--- src/rtl/calc_op_sequencer.sv ---
// Operation sequencer for the calculator datapath: single-cycle add/sub/mul, WIDTH-step restoring divide.
// Optional macro CALC_CHAIN_EN adds a 'chain' input that reuses the last delivered result as operand A.
module calc_op_sequencer #(
    parameter int         WIDTH  = 16,
    parameter logic [7:0] OP_ADD = 8'd43,
    parameter logic [7:0] OP_SUB = 8'd45,
    parameter logic [7:0] OP_MUL = 8'd42,
    parameter logic [7:0] OP_DIV = 8'd47
) (
    input  logic                 clk,
    input  logic                 rst,
    input  logic                 in_valid,
    output logic                 in_ready,
    input  logic [WIDTH-1:0]     a,
    input  logic [WIDTH-1:0]     b,
    input  logic [7:0]           op_code,
`ifdef CALC_CHAIN_EN
    input  logic                 chain,
`endif
    output logic                 out_valid,
    input  logic                 out_ready,
    output logic [2*WIDTH-1:0]   y,
    output logic                 err,
    output logic                 busy
);

    typedef enum logic [1:0] {IDLE, EXEC, DIV, DONE} state_t;
    localparam int CW = (WIDTH > 1) ? $clog2(WIDTH) : 1;

    state_t           state;
    logic [WIDTH-1:0] a_q, b_q, rem_q, quo_q;
    logic [7:0]       op_q;
    logic [CW-1:0]    cnt;

    logic [WIDTH-1:0] a_sel, rem_nx, quo_nx;
    logic [WIDTH:0]   rem_sh, diff;
    logic             fits;

`ifdef CALC_CHAIN_EN
    logic [2*WIDTH-1:0] last_res;
    assign a_sel = chain ? last_res[WIDTH-1:0] : a;
`else
    assign a_sel = a;
`endif

    // One restoring step: shift in the next dividend bit, subtract if the divisor fits.
    always_comb begin
        rem_sh = {rem_q, quo_q[WIDTH-1]};
        diff   = rem_sh - {1'b0, b_q};
        fits   = (rem_sh >= {1'b0, b_q});
        rem_nx = fits ? diff[WIDTH-1:0] : rem_sh[WIDTH-1:0];
        quo_nx = {quo_q[WIDTH-2:0], fits};
    end

    always_ff @(posedge clk) begin
        if (rst) begin
            state     <= IDLE;
            in_ready  <= 1'b1;
            out_valid <= 1'b0;
            y         <= '0;
            err       <= 1'b0;
            busy      <= 1'b0;
            cnt       <= '0;
            a_q       <= '0;
            b_q       <= '0;
            op_q      <= '0;
            rem_q     <= '0;
            quo_q     <= '0;
`ifdef CALC_CHAIN_EN
            last_res  <= '0;
`endif
        end else begin
            case (state)
                IDLE: begin
                    if (in_valid) begin
                        a_q      <= a_sel;
                        b_q      <= b;
                        op_q     <= op_code;
                        rem_q    <= '0;
                        quo_q    <= a_sel;
                        cnt      <= '0;
                        in_ready <= 1'b0;
                        busy     <= 1'b1;
                        state    <= (op_code == OP_DIV && b != '0) ? DIV : EXEC;
                    end
                end
                EXEC: begin
                    err <= 1'b0;
                    case (op_q)
                        OP_ADD: y <= {{(WIDTH-1){1'b0}}, {1'b0, a_q} + {1'b0, b_q}};
                        OP_SUB: y <= {{WIDTH{1'b0}}, a_q} - {{WIDTH{1'b0}}, b_q};
                        OP_MUL: y <= {{WIDTH{1'b0}}, a_q} * {{WIDTH{1'b0}}, b_q};
                        OP_DIV: begin
                            y   <= '1;
                            err <= 1'b1;
                        end
                        default: begin
                            y   <= '0;
                            err <= 1'b1;
                        end
                    endcase
                    out_valid <= 1'b1;
                    state     <= DONE;
                end
                DIV: begin
                    rem_q <= rem_nx;
                    quo_q <= quo_nx;
                    cnt   <= cnt + 1'b1;
                    if (cnt == CW'(WIDTH-1)) begin
                        y         <= {rem_nx, quo_nx};
                        err       <= 1'b0;
                        out_valid <= 1'b1;
                        state     <= DONE;
                    end
                end
                DONE: begin
                    if (out_ready) begin
                        out_valid <= 1'b0;
                        in_ready  <= 1'b1;
                        busy      <= 1'b0;
                        state     <= IDLE;
`ifdef CALC_CHAIN_EN
                        last_res  <= y;
`endif
                    end
                end
                default: state <= IDLE;
            endcase
        end
    end

endmodule

--- config.mk ---
export PLATFORM = asap7
export DESIGN_NAME = calc_op_sequencer
export DESIGN_NICKNAME = d
export VERILOG_FILES = /design/src/rtl/calc_op_sequencer.sv
export SDC_FILE = /design/constraint.sdc
export NUM_CORES = 1
export LEC_CHECK = 0
export BUFFER_PORTS_ARGS = -buffer_cell BUFx2_ASAP7_75t_R
export CORE_MARGIN = 0.75
export CORE_UTILIZATION = 40
export CORNER = BC
export CTS_CLUSTER_SIZE = 24
export DETAILED_ROUTE_END_ITERATION = 6
export GPL_ROUTABILITY_DRIVEN = 0
export HOLD_SLACK_MARGIN = 6.0
export PLACE_DENSITY = 0.64
export SETUP_SLACK_MARGIN = 2.0
export SLEW_MARGIN = 20
export SYNTH_ARGS = -nofsm -noshare
export SYNTH_HDL_FRONTEND = slang
export SYNTH_SLANG_ARGS = --single-unit
--- constraint.sdc ---
# times in ps, capacitances in fF
create_clock -name clk -period 755 [get_ports clk]
set_input_delay 0 -clock clk [delete_from_list [all_inputs] [get_ports clk]]
set_output_delay 0 -clock clk [all_outputs]
set_load 3 [all_outputs]
## After elaboration in Yosys (flattened, before gate mapping)

Index checks and enable logic that the tools add are counted.

| storage, ports and cells | value |
|---|---|
| bits in latches | 0 |
| output and inout port bits | 36 |
| memory bits (read-only) | 0 |
| word-level logic and storage cells | 70 |
| RAM bits | 0 |
| register bits | 114 |
| input port bits | 44 |
| memories | 0 |

| operators by class | value |
|---|---|
| order comparisons | 1 |
| multiply operators | 1 |
| reductions and logical operators | 14 |
| multiplexer cells | 26 |
| div/mod/pow operators | 0 |
| add/sub/neg operators | 4 |
| bitwise operators | 0 |
| equal/unequal tests | 12 |
| shift-type cells | 0 |

Operator list:

| operator | number |
|---|---|
| 32-bit case mux with 4 select lines | 1 |
| 16-bit case mux with 2 select lines | 2 |
| 32-bit case mux with 2 select lines | 1 |
| 16-bit two-way mux | 3 |
| 8-bit by 6-bit == test with 1-bit output (second input constant) | 5 |
| 16-bit by 16-bit multiplier with 32-bit output | 1 |
| 32-bit two-way mux | 1 |
| 16-bit by 16-bit adder with 17-bit output | 1 |
| 17-bit by 16-bit >= comparator with 1-bit output | 1 |
| 16-bit by 16-bit subtractor with 17-bit output | 1 |
| 16-bit nonzero test | 1 |
| 16-bit subtractor | 1 |
| 3-bit AND reduction | 3 |
| 2-bit two-way mux | 4 |
| 2-bit case mux with 4 select lines | 1 |
| 4-bit case mux with 2 select lines | 1 |
| 1-bit two-way mux | 7 |
| 2-bit != test (second input constant) | 3 |
| 1-bit case mux with 2 select lines | 3 |
| 2-bit AND reduction | 3 |
| 2-bit nonzero test | 3 |
| 4-bit by 1-bit adder with 4-bit output (second input constant) | 1 |
| 2-bit == test (second input constant) | 2 |
| 4-bit == test (second input constant) | 1 |
| other kinds (7) | 7 |

## Logic depth before layout (Yosys ltp)

Gate-level depths: netlist (run 1).

| depth | value |
|---|---|
| word-level depth | 5 |
| depth in mapped cells | 27 |
| mapped depth without buffers | 24 |

## Worst setup path after synthesis (run 1)

Ideal clock, no wire load.

| path | value |
|---|---|
| path kind | register to register |
| start | register b_q[6] |
| end | register y[27] |
| arrival | 646.9 ps |
| period minus slack after synthesis | 662.0 ps |
| path slack | 93.0 ps |
| setup time | 15.1 ps |
| data required time | 739.9 ps |
| stages on the path, launching flop included | 27 |
| buffers on the path | 3 |
| cell sequence | DFFHQNx1 BUFx3 BUFx2 BUFx2 NOR2x1 FAx1 INVx1 FAx1 INVx1 AND3x1 FAx1 XOR2x2 FAx1 INVx1 FAx1 INVx1 FAx1 MAJx2 OR4x1 AO31x2 OA211x2 OA21x2 OA21x2 XNOR2x2 AND2x2 AO221x1 OA21x2 |

| between the ends | value |
|---|---|
| longest elaborated chain between the ends | 4 |
| elaborated cells on any way between the ends | 8 |
| classes of those cells | 2 x add/sub; 1 x mul; 1 x order compare; 4 x mux |

RTL lines:

| what | RTL line | source |
|---|---|---|
| start, declared | 31 | `logic [WIDTH-1:0] a_q, b_q, rem_q, quo_q;` |
| start signal, assigned | 65 | `b_q <= '0;` |
| start signal, assigned | 77 | `b_q <= b;` |
| parallel branches: the longest is 3 deep, another holds 16-bit by 16-bit multiplier with 32-bit output | -- |  |
| 32-bit case mux with 2 select lines * | 73 | `case (state)` |
| end signal, assigned | 90 | `OP_ADD: y <= {{(WIDTH-1){1'b0}}, {1'b0, a_q} + {1'b0, b_q}};` |
| end signal, assigned | 91 | `OP_SUB: y <= {{WIDTH{1'b0}}, a_q} - {{WIDTH{1'b0}}, b_q};` |
| end signal, assigned | 110 | `y <= {rem_nx, quo_nx};` |
| end, declared | 22 | `output logic [2*WIDTH-1:0] y,` |

Mark *: on every way between the ends. The select of a mux whose other input is x is not followed.
A chain may end at the register's enable or synchronous reset.

## Worst setup path after layout (run 1)

| path | value |
|---|---|
| start | register b_q[2] |
| end | register y[28] |

Same word-level chain as after synthesis.

==> results of run 1 <==
[stage by stage]
stage / instance area (µm²) / util [%]
finish: 273 / 44.9
global placement: 251 / 41.3
detailed placement: 251 / 41.3
CTS: 273 / 44.9
floorplan: 247 / -
global route: 273 / 44.9
[what timing repair did]
action	4_1_cts	5_1_grt
hold endpoints to repair	84	0
hold buffers	198	0
setup buffers	0	0
[cell usage after synthesis, drive strengths merged]
cell type	n
AND2	78
AND3	35
AND4	10
AND5	2
AO21	111
AO211	4
AO22	12
AO221	24
AO222	2
AO31	6
AO32	12
AOI21	22
AOI211	17
AOI22	1
AOI221	6
BUF	141
DFFHQN	114
FA	192
INV	400
MAJ	53
NAND2	84
NAND3	5
NOR2	236
NOR3	3
OA21	65
OA211	90
OA22	16
OA222	5
OA31	4
OA33	1
OAI21	24
OAI22	19
OR2	85
OR3	41
OR4	20
OR5	4
XNOR2	133
XOR2	67
[registers in the layout, summed over array words and instances (netlist names)]
register / count
cnt: 4
op_q: 8
in_ready: 1
err: 1
rem_q: 16
busy: 1
a_q: 16
b_q: 16
quo_q: 16
y: 32
state: 2
out_valid: 1
[logic make-up after synthesis]
kind of cell    after synthesis  share of synthesized area, %
xor+xnor                    200                          13.0
buf+inv                     541                          11.5
flops                       114                          13.5
fa+ha+maj                   245                          18.7
simple gates                603                          21.9
compound gates              441                          21.4
[tightest hold or removal path: cells and delay by family]
family | cells | cell delay [ps]
buffers and inverters | 4 | 50
AND/OR/NAND/NOR | 1 | 9
AO/OA/AOI/OAI | 2 | 24
[metal layers]
layer  wire, µm  share of wire (%)  track usage, %  vias to the layer above
M3         3370                 53            24.2                     1292
M1            -                  -               -                     6843
M6            0                  0               0                        0
M5           89                1.4            1.24                        2
M2         2300                 36            25.8                    11100
M4          648                 10            2.09                       99
M7            0                  0               0                        -
[final timing paths]
check	from	endpoint	slack, ps	cells after the start
max	b_q[2]$_SDFFE_PP0P_	y[28]$_SDFFE_PP0P_	76	21
max reg2reg	b_q[2]$_SDFFE_PP0P_	y[28]$_SDFFE_PP0P_	76	21
min reg2reg	y[24]$_SDFFE_PP0P_	y[24]$_SDFFE_PP0P_	41	1
min	a[12]	quo_q[12]$_SDFFE_PP0P_	9	7
[placed cells by master (no fill, tap or decap), drive strengths merged, types with 65 or more instances in the layout]
cell / count
OR2: 85
XNOR2: 133
FA: 192
AND2: 78
OA211: 90
OA21: 65
INV: 412
AO21: 111
NOR2: 236
BUF: 342
NAND2: 84
DFFHQN: 114
XOR2: 67
[power by group through the flow]
| stage | Sequential, W | Combinational, W | Clock, W |
|---|---|---|---|
| after detailed placement | 0.000367 | 0.00136 | 0 |
| after global routing | 0.000364 | 0.00145 | 0.000396 |
| after global placement | 0.000366 | 0.00135 | 0 |
| final | 0.000362 | 0.00141 | 0.000387 |
| after CTS | 0.000361 | 0.00140 | 0.000389 |
| after floorplan | 0.000324 | 0.00126 | 0 |
[cell type report]
type | count | area (µm²)
fillers | 2994 | 336
multi-input cells | 1489 | 185
flip-flops and latches | 114 | 33.2
repair buffers | 323 | 24.6
inverters | 400 | 17.6
clock buffers | 19 | 5.98
well taps | 182 | 5.31
clock inverters | 13 | 1.60
==> summary.txt, run 1 <==
Floorplanning
  – Initial Utilization: 40.5%
  – Row count: 91
  – Die Span Y: 26.3 µm
  – DIE WIDTH: 26.3 µm
  – Ports: 80
  – DIE AREA: 694 µm²
  – Core area: ~600 µm²

STA
  – Slew HR: a little over a fifth
  – Crit path time final: 679 ps
  – Worst-Margin Slew: 251 ps
  – Max-slew violations: 0
  – Hold Fails Final Rpt: 0
  – RSZ-0062 raised after global routing: no
  – Hold_ws: 9.05 ps
  – Clk_skew: between 9 and 10 ps
  – Worst setup margin: ~76 ps
  – F_max: 1.47 GHz
  – Setup violators final: 0
  – TNS Setup: 0 ps
  – Fin crit share: 89.9%

Clocking
  – Clk root buf: BUFx8
  – CTS tree: done
  – Bufs on Longest Clock Path: 2
  – Clk sink count: about 110
  – H-tree depth: 4
  – Resized Gates After CTS: 0
  – Clk slew on worst S/H paths: 12 ps
  – CTS buffer count: 17
  – Insertion delay to the later sink of the worst-skew pair: 65 ps

Pwr
  – Switching part of the total: 44.7%
  – Gate power share: between 60% and 70%
  – Leakage power: 195 nW
  – Sequential share of power: 16.8%
  – Internal Power: 0.00119 W
  – Clock share of power: between 10% and 20%
  – Total power: 0.00216 W
  – Peak supply drop: 3.05 mV
  – Pwr/cell area: 7880 nW/µm²
  – Net load switching power: 0.000963 W

Placement
  – Number of cells after detailed placement: 2310
  – Pre-CTS setup slack: 73.8 ps
  – Detailed placement HPWL: about 4.9 mm
  – # port buffers: 79

Route
  – DR vias/cell: 7.60
  – First-pass DRT Iterations: 4
  – Residual DRC: 0
  – Routed WL: 6.40 mm
  – Drt initial violations: 432
  – Routed len/inst: 2.52 µm
  – Routed vias: 19300
  – Detail Route Antenna Nets: 0

Logic synthesis
  – Yosys warning count: 1
  – Mean Syn Cell Area: 0.115 µm²
  – Cell area after synthesis: 247 µm²
  – Top cell type's share of synthesized area: 15.9%
  – Post-Synthesis Cells: 2144
  – Top cells by area, synth: FAx1 (16%), DFFHQNx1 (13%), NOR2x1 (8.3%), XNOR2x2 (8.1%), INVx1 (7.0%)
  – Syn_nets: 2380
  – Library cells used by synthesis: 45
  – Register bit count reported by yosys: roughly 110
  – Leading area contributor after synthesis: FAx1
  – Sequential area share after synthesis: 13.5%

Critical path
  – Cell Chain, Critical Path: OR2x2 -> FAx1 -> FAx1 -> INVx1 -> FAx1 -> INVx1 -> FAx1 -> INVx1 -> FAx1 -> INVx1 -> FAx1 -> XOR2x2 -> AO32x1 -> OAI21x1 -> OAI21x1 -> AO21x1 -> AO31x2 -> AO222x2 -> XOR2x2 -> AO21x1 -> OA31x2
  – Startpoint Class: flop
  – Critical Path End Type: flop
  – CP top delay family: adder cells
  – Buf/Inv on CP: 4
  – Slowest cell delay on critical path: 86 ps
  – Most frequent CP cell: FAx1
  – Max FO, Critical Path: 16
  – Crit-path slowest cell: FAx1
  – Crit path DAT: 731 ps
  – Worst setup path class: reg -> reg
  – Critical Path RT: 807 ps

Hold path
  – Min-Delay Path Class: in -> reg

Final layout
  – Share of cells above drive strength 1: slightly above 40%
  – Area Growth Syn to Fin: 10.8%
  – Ant. Diodes: 0
  – Final std cells w/o fill: 2540
  – Fin nets: 2581

Global routing
  – First-pass GRT wire length: 9.79 mm
  – Grt ovf: 0
  – Global Route Usage Sum: between 10 and 15%
  – Largest net degree at the start of global routing: 53
  – Number of global-route vias before repair: 18000

Run
  – Max-cap viol count: 0

Outcome
  – Outcome: complete, no violations
Power figures use the tool's default switching activity.
==> inputs of run 2 (changes only) <==
- GPL_TIMING_DRIVEN: not set -> 0
==> summary.txt, run 2 (synthesis gave the netlist of run 1 again) <==
Placement
  – # port buffers: 78 (-1.3%)
  – Detailed placement HPWL: 5.52 mm (+12%)
  – Placed Instance Area: 258 µm² (+2.5%)
  – Pre-CTS setup slack: 23.6 ps (-50.2 ps)

Hold path
  – Cells on Worst Hold Path: 6 (-1)
  – Min-Delay Path Class: in -> reg

Final layout
  – Fin nets: 2666 (+3.3%)
  – Area Growth Syn to Fin: 13.1%
  – Register name with the most flops: y
  – Fill cell count: 2995 (+0.033%)
  – Share of cells above drive strength 1: 42.9% (+2.1 points)
  – Commonest non-fill, non-tap cell in the layout: INVx1
  – Max reg flops: 32 (unchanged)
  – Final instance area: 279 µm² (+2.1%)
  – Ant. Diodes: 0 (unchanged)
  – Leading cell types in the layout, fill and taps excluded: INVx1 (395), BUFx2 (384), NOR2x1 (235)

Critical path
  – Reg2Reg Depth: 26 (+24%)
  – Crit path DAT: 780 ps (+49 ps)
  – Max FO, Critical Path: 10 (-6)
  – Worst setup path class: reg -> reg
  – Startpoint Class: flop
  – Critical Path RT: 807 ps (about the same)
  – Critical Path End Type: flop

STA
  – Crit path time final: 728 ps (+49.6 ps)
  – Worst setup margin: 26.5 ps (-49.6 ps)
  – F_max: 1.37 GHz (-6.8%)
  – RSZ-0062 raised after global routing: no
  – Clk_skew: 12.1 ps (+2.23 ps)
  – Fin crit share: 96.5% (+6.6 points)
  – TNS Setup: 0 ps (unchanged)
  – Slew HR: 64.4% (+43 points)
  – Hold Fails Final Rpt: 0 (unchanged)
  – Max-slew violations: 0 (unchanged)
  – Setup violators final: 0 (unchanged)
  – Worst-Margin Slew: 114 ps (-137 ps)

Route
  – Routed vias: 19900 (+3.1%)
  – Detail Route Antenna Nets: 0 (unchanged)
  – Routed WL: 6.93 mm (+8.2%)
  – Drt initial violations: 437 (+1.2%)
  – Residual DRC: 0 (unchanged)
  – DR vias/cell: 7.58 (-0.27%)
  – Routed len/inst: 2.64 µm (+4.7%)
  – First-pass DRT Iterations: 6 (+2)

Clocking
  – CTS buffer count: 17 (unchanged)
  – H-tree depth: 4 (unchanged)
  – Bufs on Longest Clock Path: 2 (unchanged)
  – Clk sink count: 114 (unchanged)
  – Insertion delay to the later sink of the worst-skew pair: 65 ps (about the same)
  – CTS tree: done
  – Clk root buf: BUFx8
  – Clk slew on worst S/H paths: 10 ps (-2 ps)

Pwr
  – Leakage power: 200 nW (+2.7%)
  – Pwr/cell area: 7920 nW/µm² (+0.50%)
  – Peak supply drop: 3.73 mV (+23%)

Floorplanning
  – Core area: 609 µm² (unchanged)
  – DIE WIDTH: 26.3 µm (unchanged)
  – DIE AREA: 694 µm² (unchanged)
  – Row count: 91 (unchanged)
  – Die Span Y: 26.3 µm (unchanged)
  – Initial Utilization: 40.5% (unchanged)
  – Ports: 80 (unchanged)

Global routing
  – Global Route Usage Sum: 12.0% (+0.88 points)
  – First-pass GRT wire length: 10.4 mm (+6.1%)
  – Largest net degree at the start of global routing: 17 (-68%)
  – Number of global-route vias before repair: 18600 (+3.6%)
  – Grt ovf: 0 (unchanged)

Outcome
  – Outcome: complete, no violations

Run
  – Max-cap viol count: 0 (unchanged)
-- run 2: final timing paths --
path / to / startpoint / slack (ps)
setup / recovery: y[25]$_SDFFE_PP0P_ / b_q[5]$_SDFFE_PP0P_ / 27
hold / removal: b_q[3]$_SDFFE_PP0P_ / b[3] / 6
setup reg to reg: y[25]$_SDFFE_PP0P_ / b_q[5]$_SDFFE_PP0P_ / 27
hold reg to reg: y[24]$_SDFFE_PP0P_ / y[24]$_SDFFE_PP0P_ / 41
-- run 2: power breakdown --
group / switching (W) / internal (W)
registers: 0.0000356 / 0.000290
logic: 0.000806 / 0.000688
clock network: 0.000129 / 0.000263
total: 0.000971 / 0.00124
-- run 2: through the flow --
stage / util, % / cells / power (W) / hold WS, ps
CTS: 45.7 / 2617 / 0.00218 / 6.06
global route: 45.8 / 2625 / 0.00227 / 7.07
finish: 45.8 / 2625 / 0.00221 / 5.71
floorplan: - / 2144 / 0.00159 / 5.97
global placement: 42.3 / 2404 / 0.00175 / 23.3
detailed placement: 42.3 / 2404 / 0.00176 / 23.3
-- run 2: critical path, cell delays in order, from the launching register on --
cell and delay, ps:
DFFHQNx1 40, BUFx3 24, BUFx2 33, BUFx2 36
NOR2x1 20, FAx1 30, INVx1 14, FAx1 42
INVx1 15, AND3x1 28, FAx1 46, XOR2x2 31
FAx1 34, INVx1 14, FAx1 25, INVx1 16
FAx1 23, MAJx2 31, OR4x1 32, AO31x2 15
OA211x2 29, OA21x2 22, OA22x2 21, XOR2x2 25
OAI21x1 9, AO32x1 28, OA21x2 19
-- run 2: cell type report --
type,instances,area [µm²],share of cell area [%]
flip-flops and latches,114,33.2,11.9
repair buffers,267,19.6,7.01
well taps,182,5.31,1.90
multi-input cells,1489,185,66.3
clock inverters,9,0.758,0.272
clock buffers,23,6.77,2.42
plain buffers,141,10.9,3.90
inverters,400,17.6,6.29
-- run 2: layer usage --
layer | vias up | GRT usage [%] | routed length [µm]
M1 | 7011 | - | -
M2 | 11300 | 26.9 | 2400
M3 | 1440 | 25.4 | 3500
M4 | 150 | 3.30 | 855
M5 | 0 | 2.12 | 173
M6 | 0 | 0 | 0
M7 | - | 0 | 0
-- run 2: what timing repair did --
action | CTS | global route
setup buffers | 0 | 7
endpoints found under the setup margin | 0 | 6
hold endpoints to repair | 74 | 1
gates resized for setup | 0 | 1
hold buffers | 181 | 1
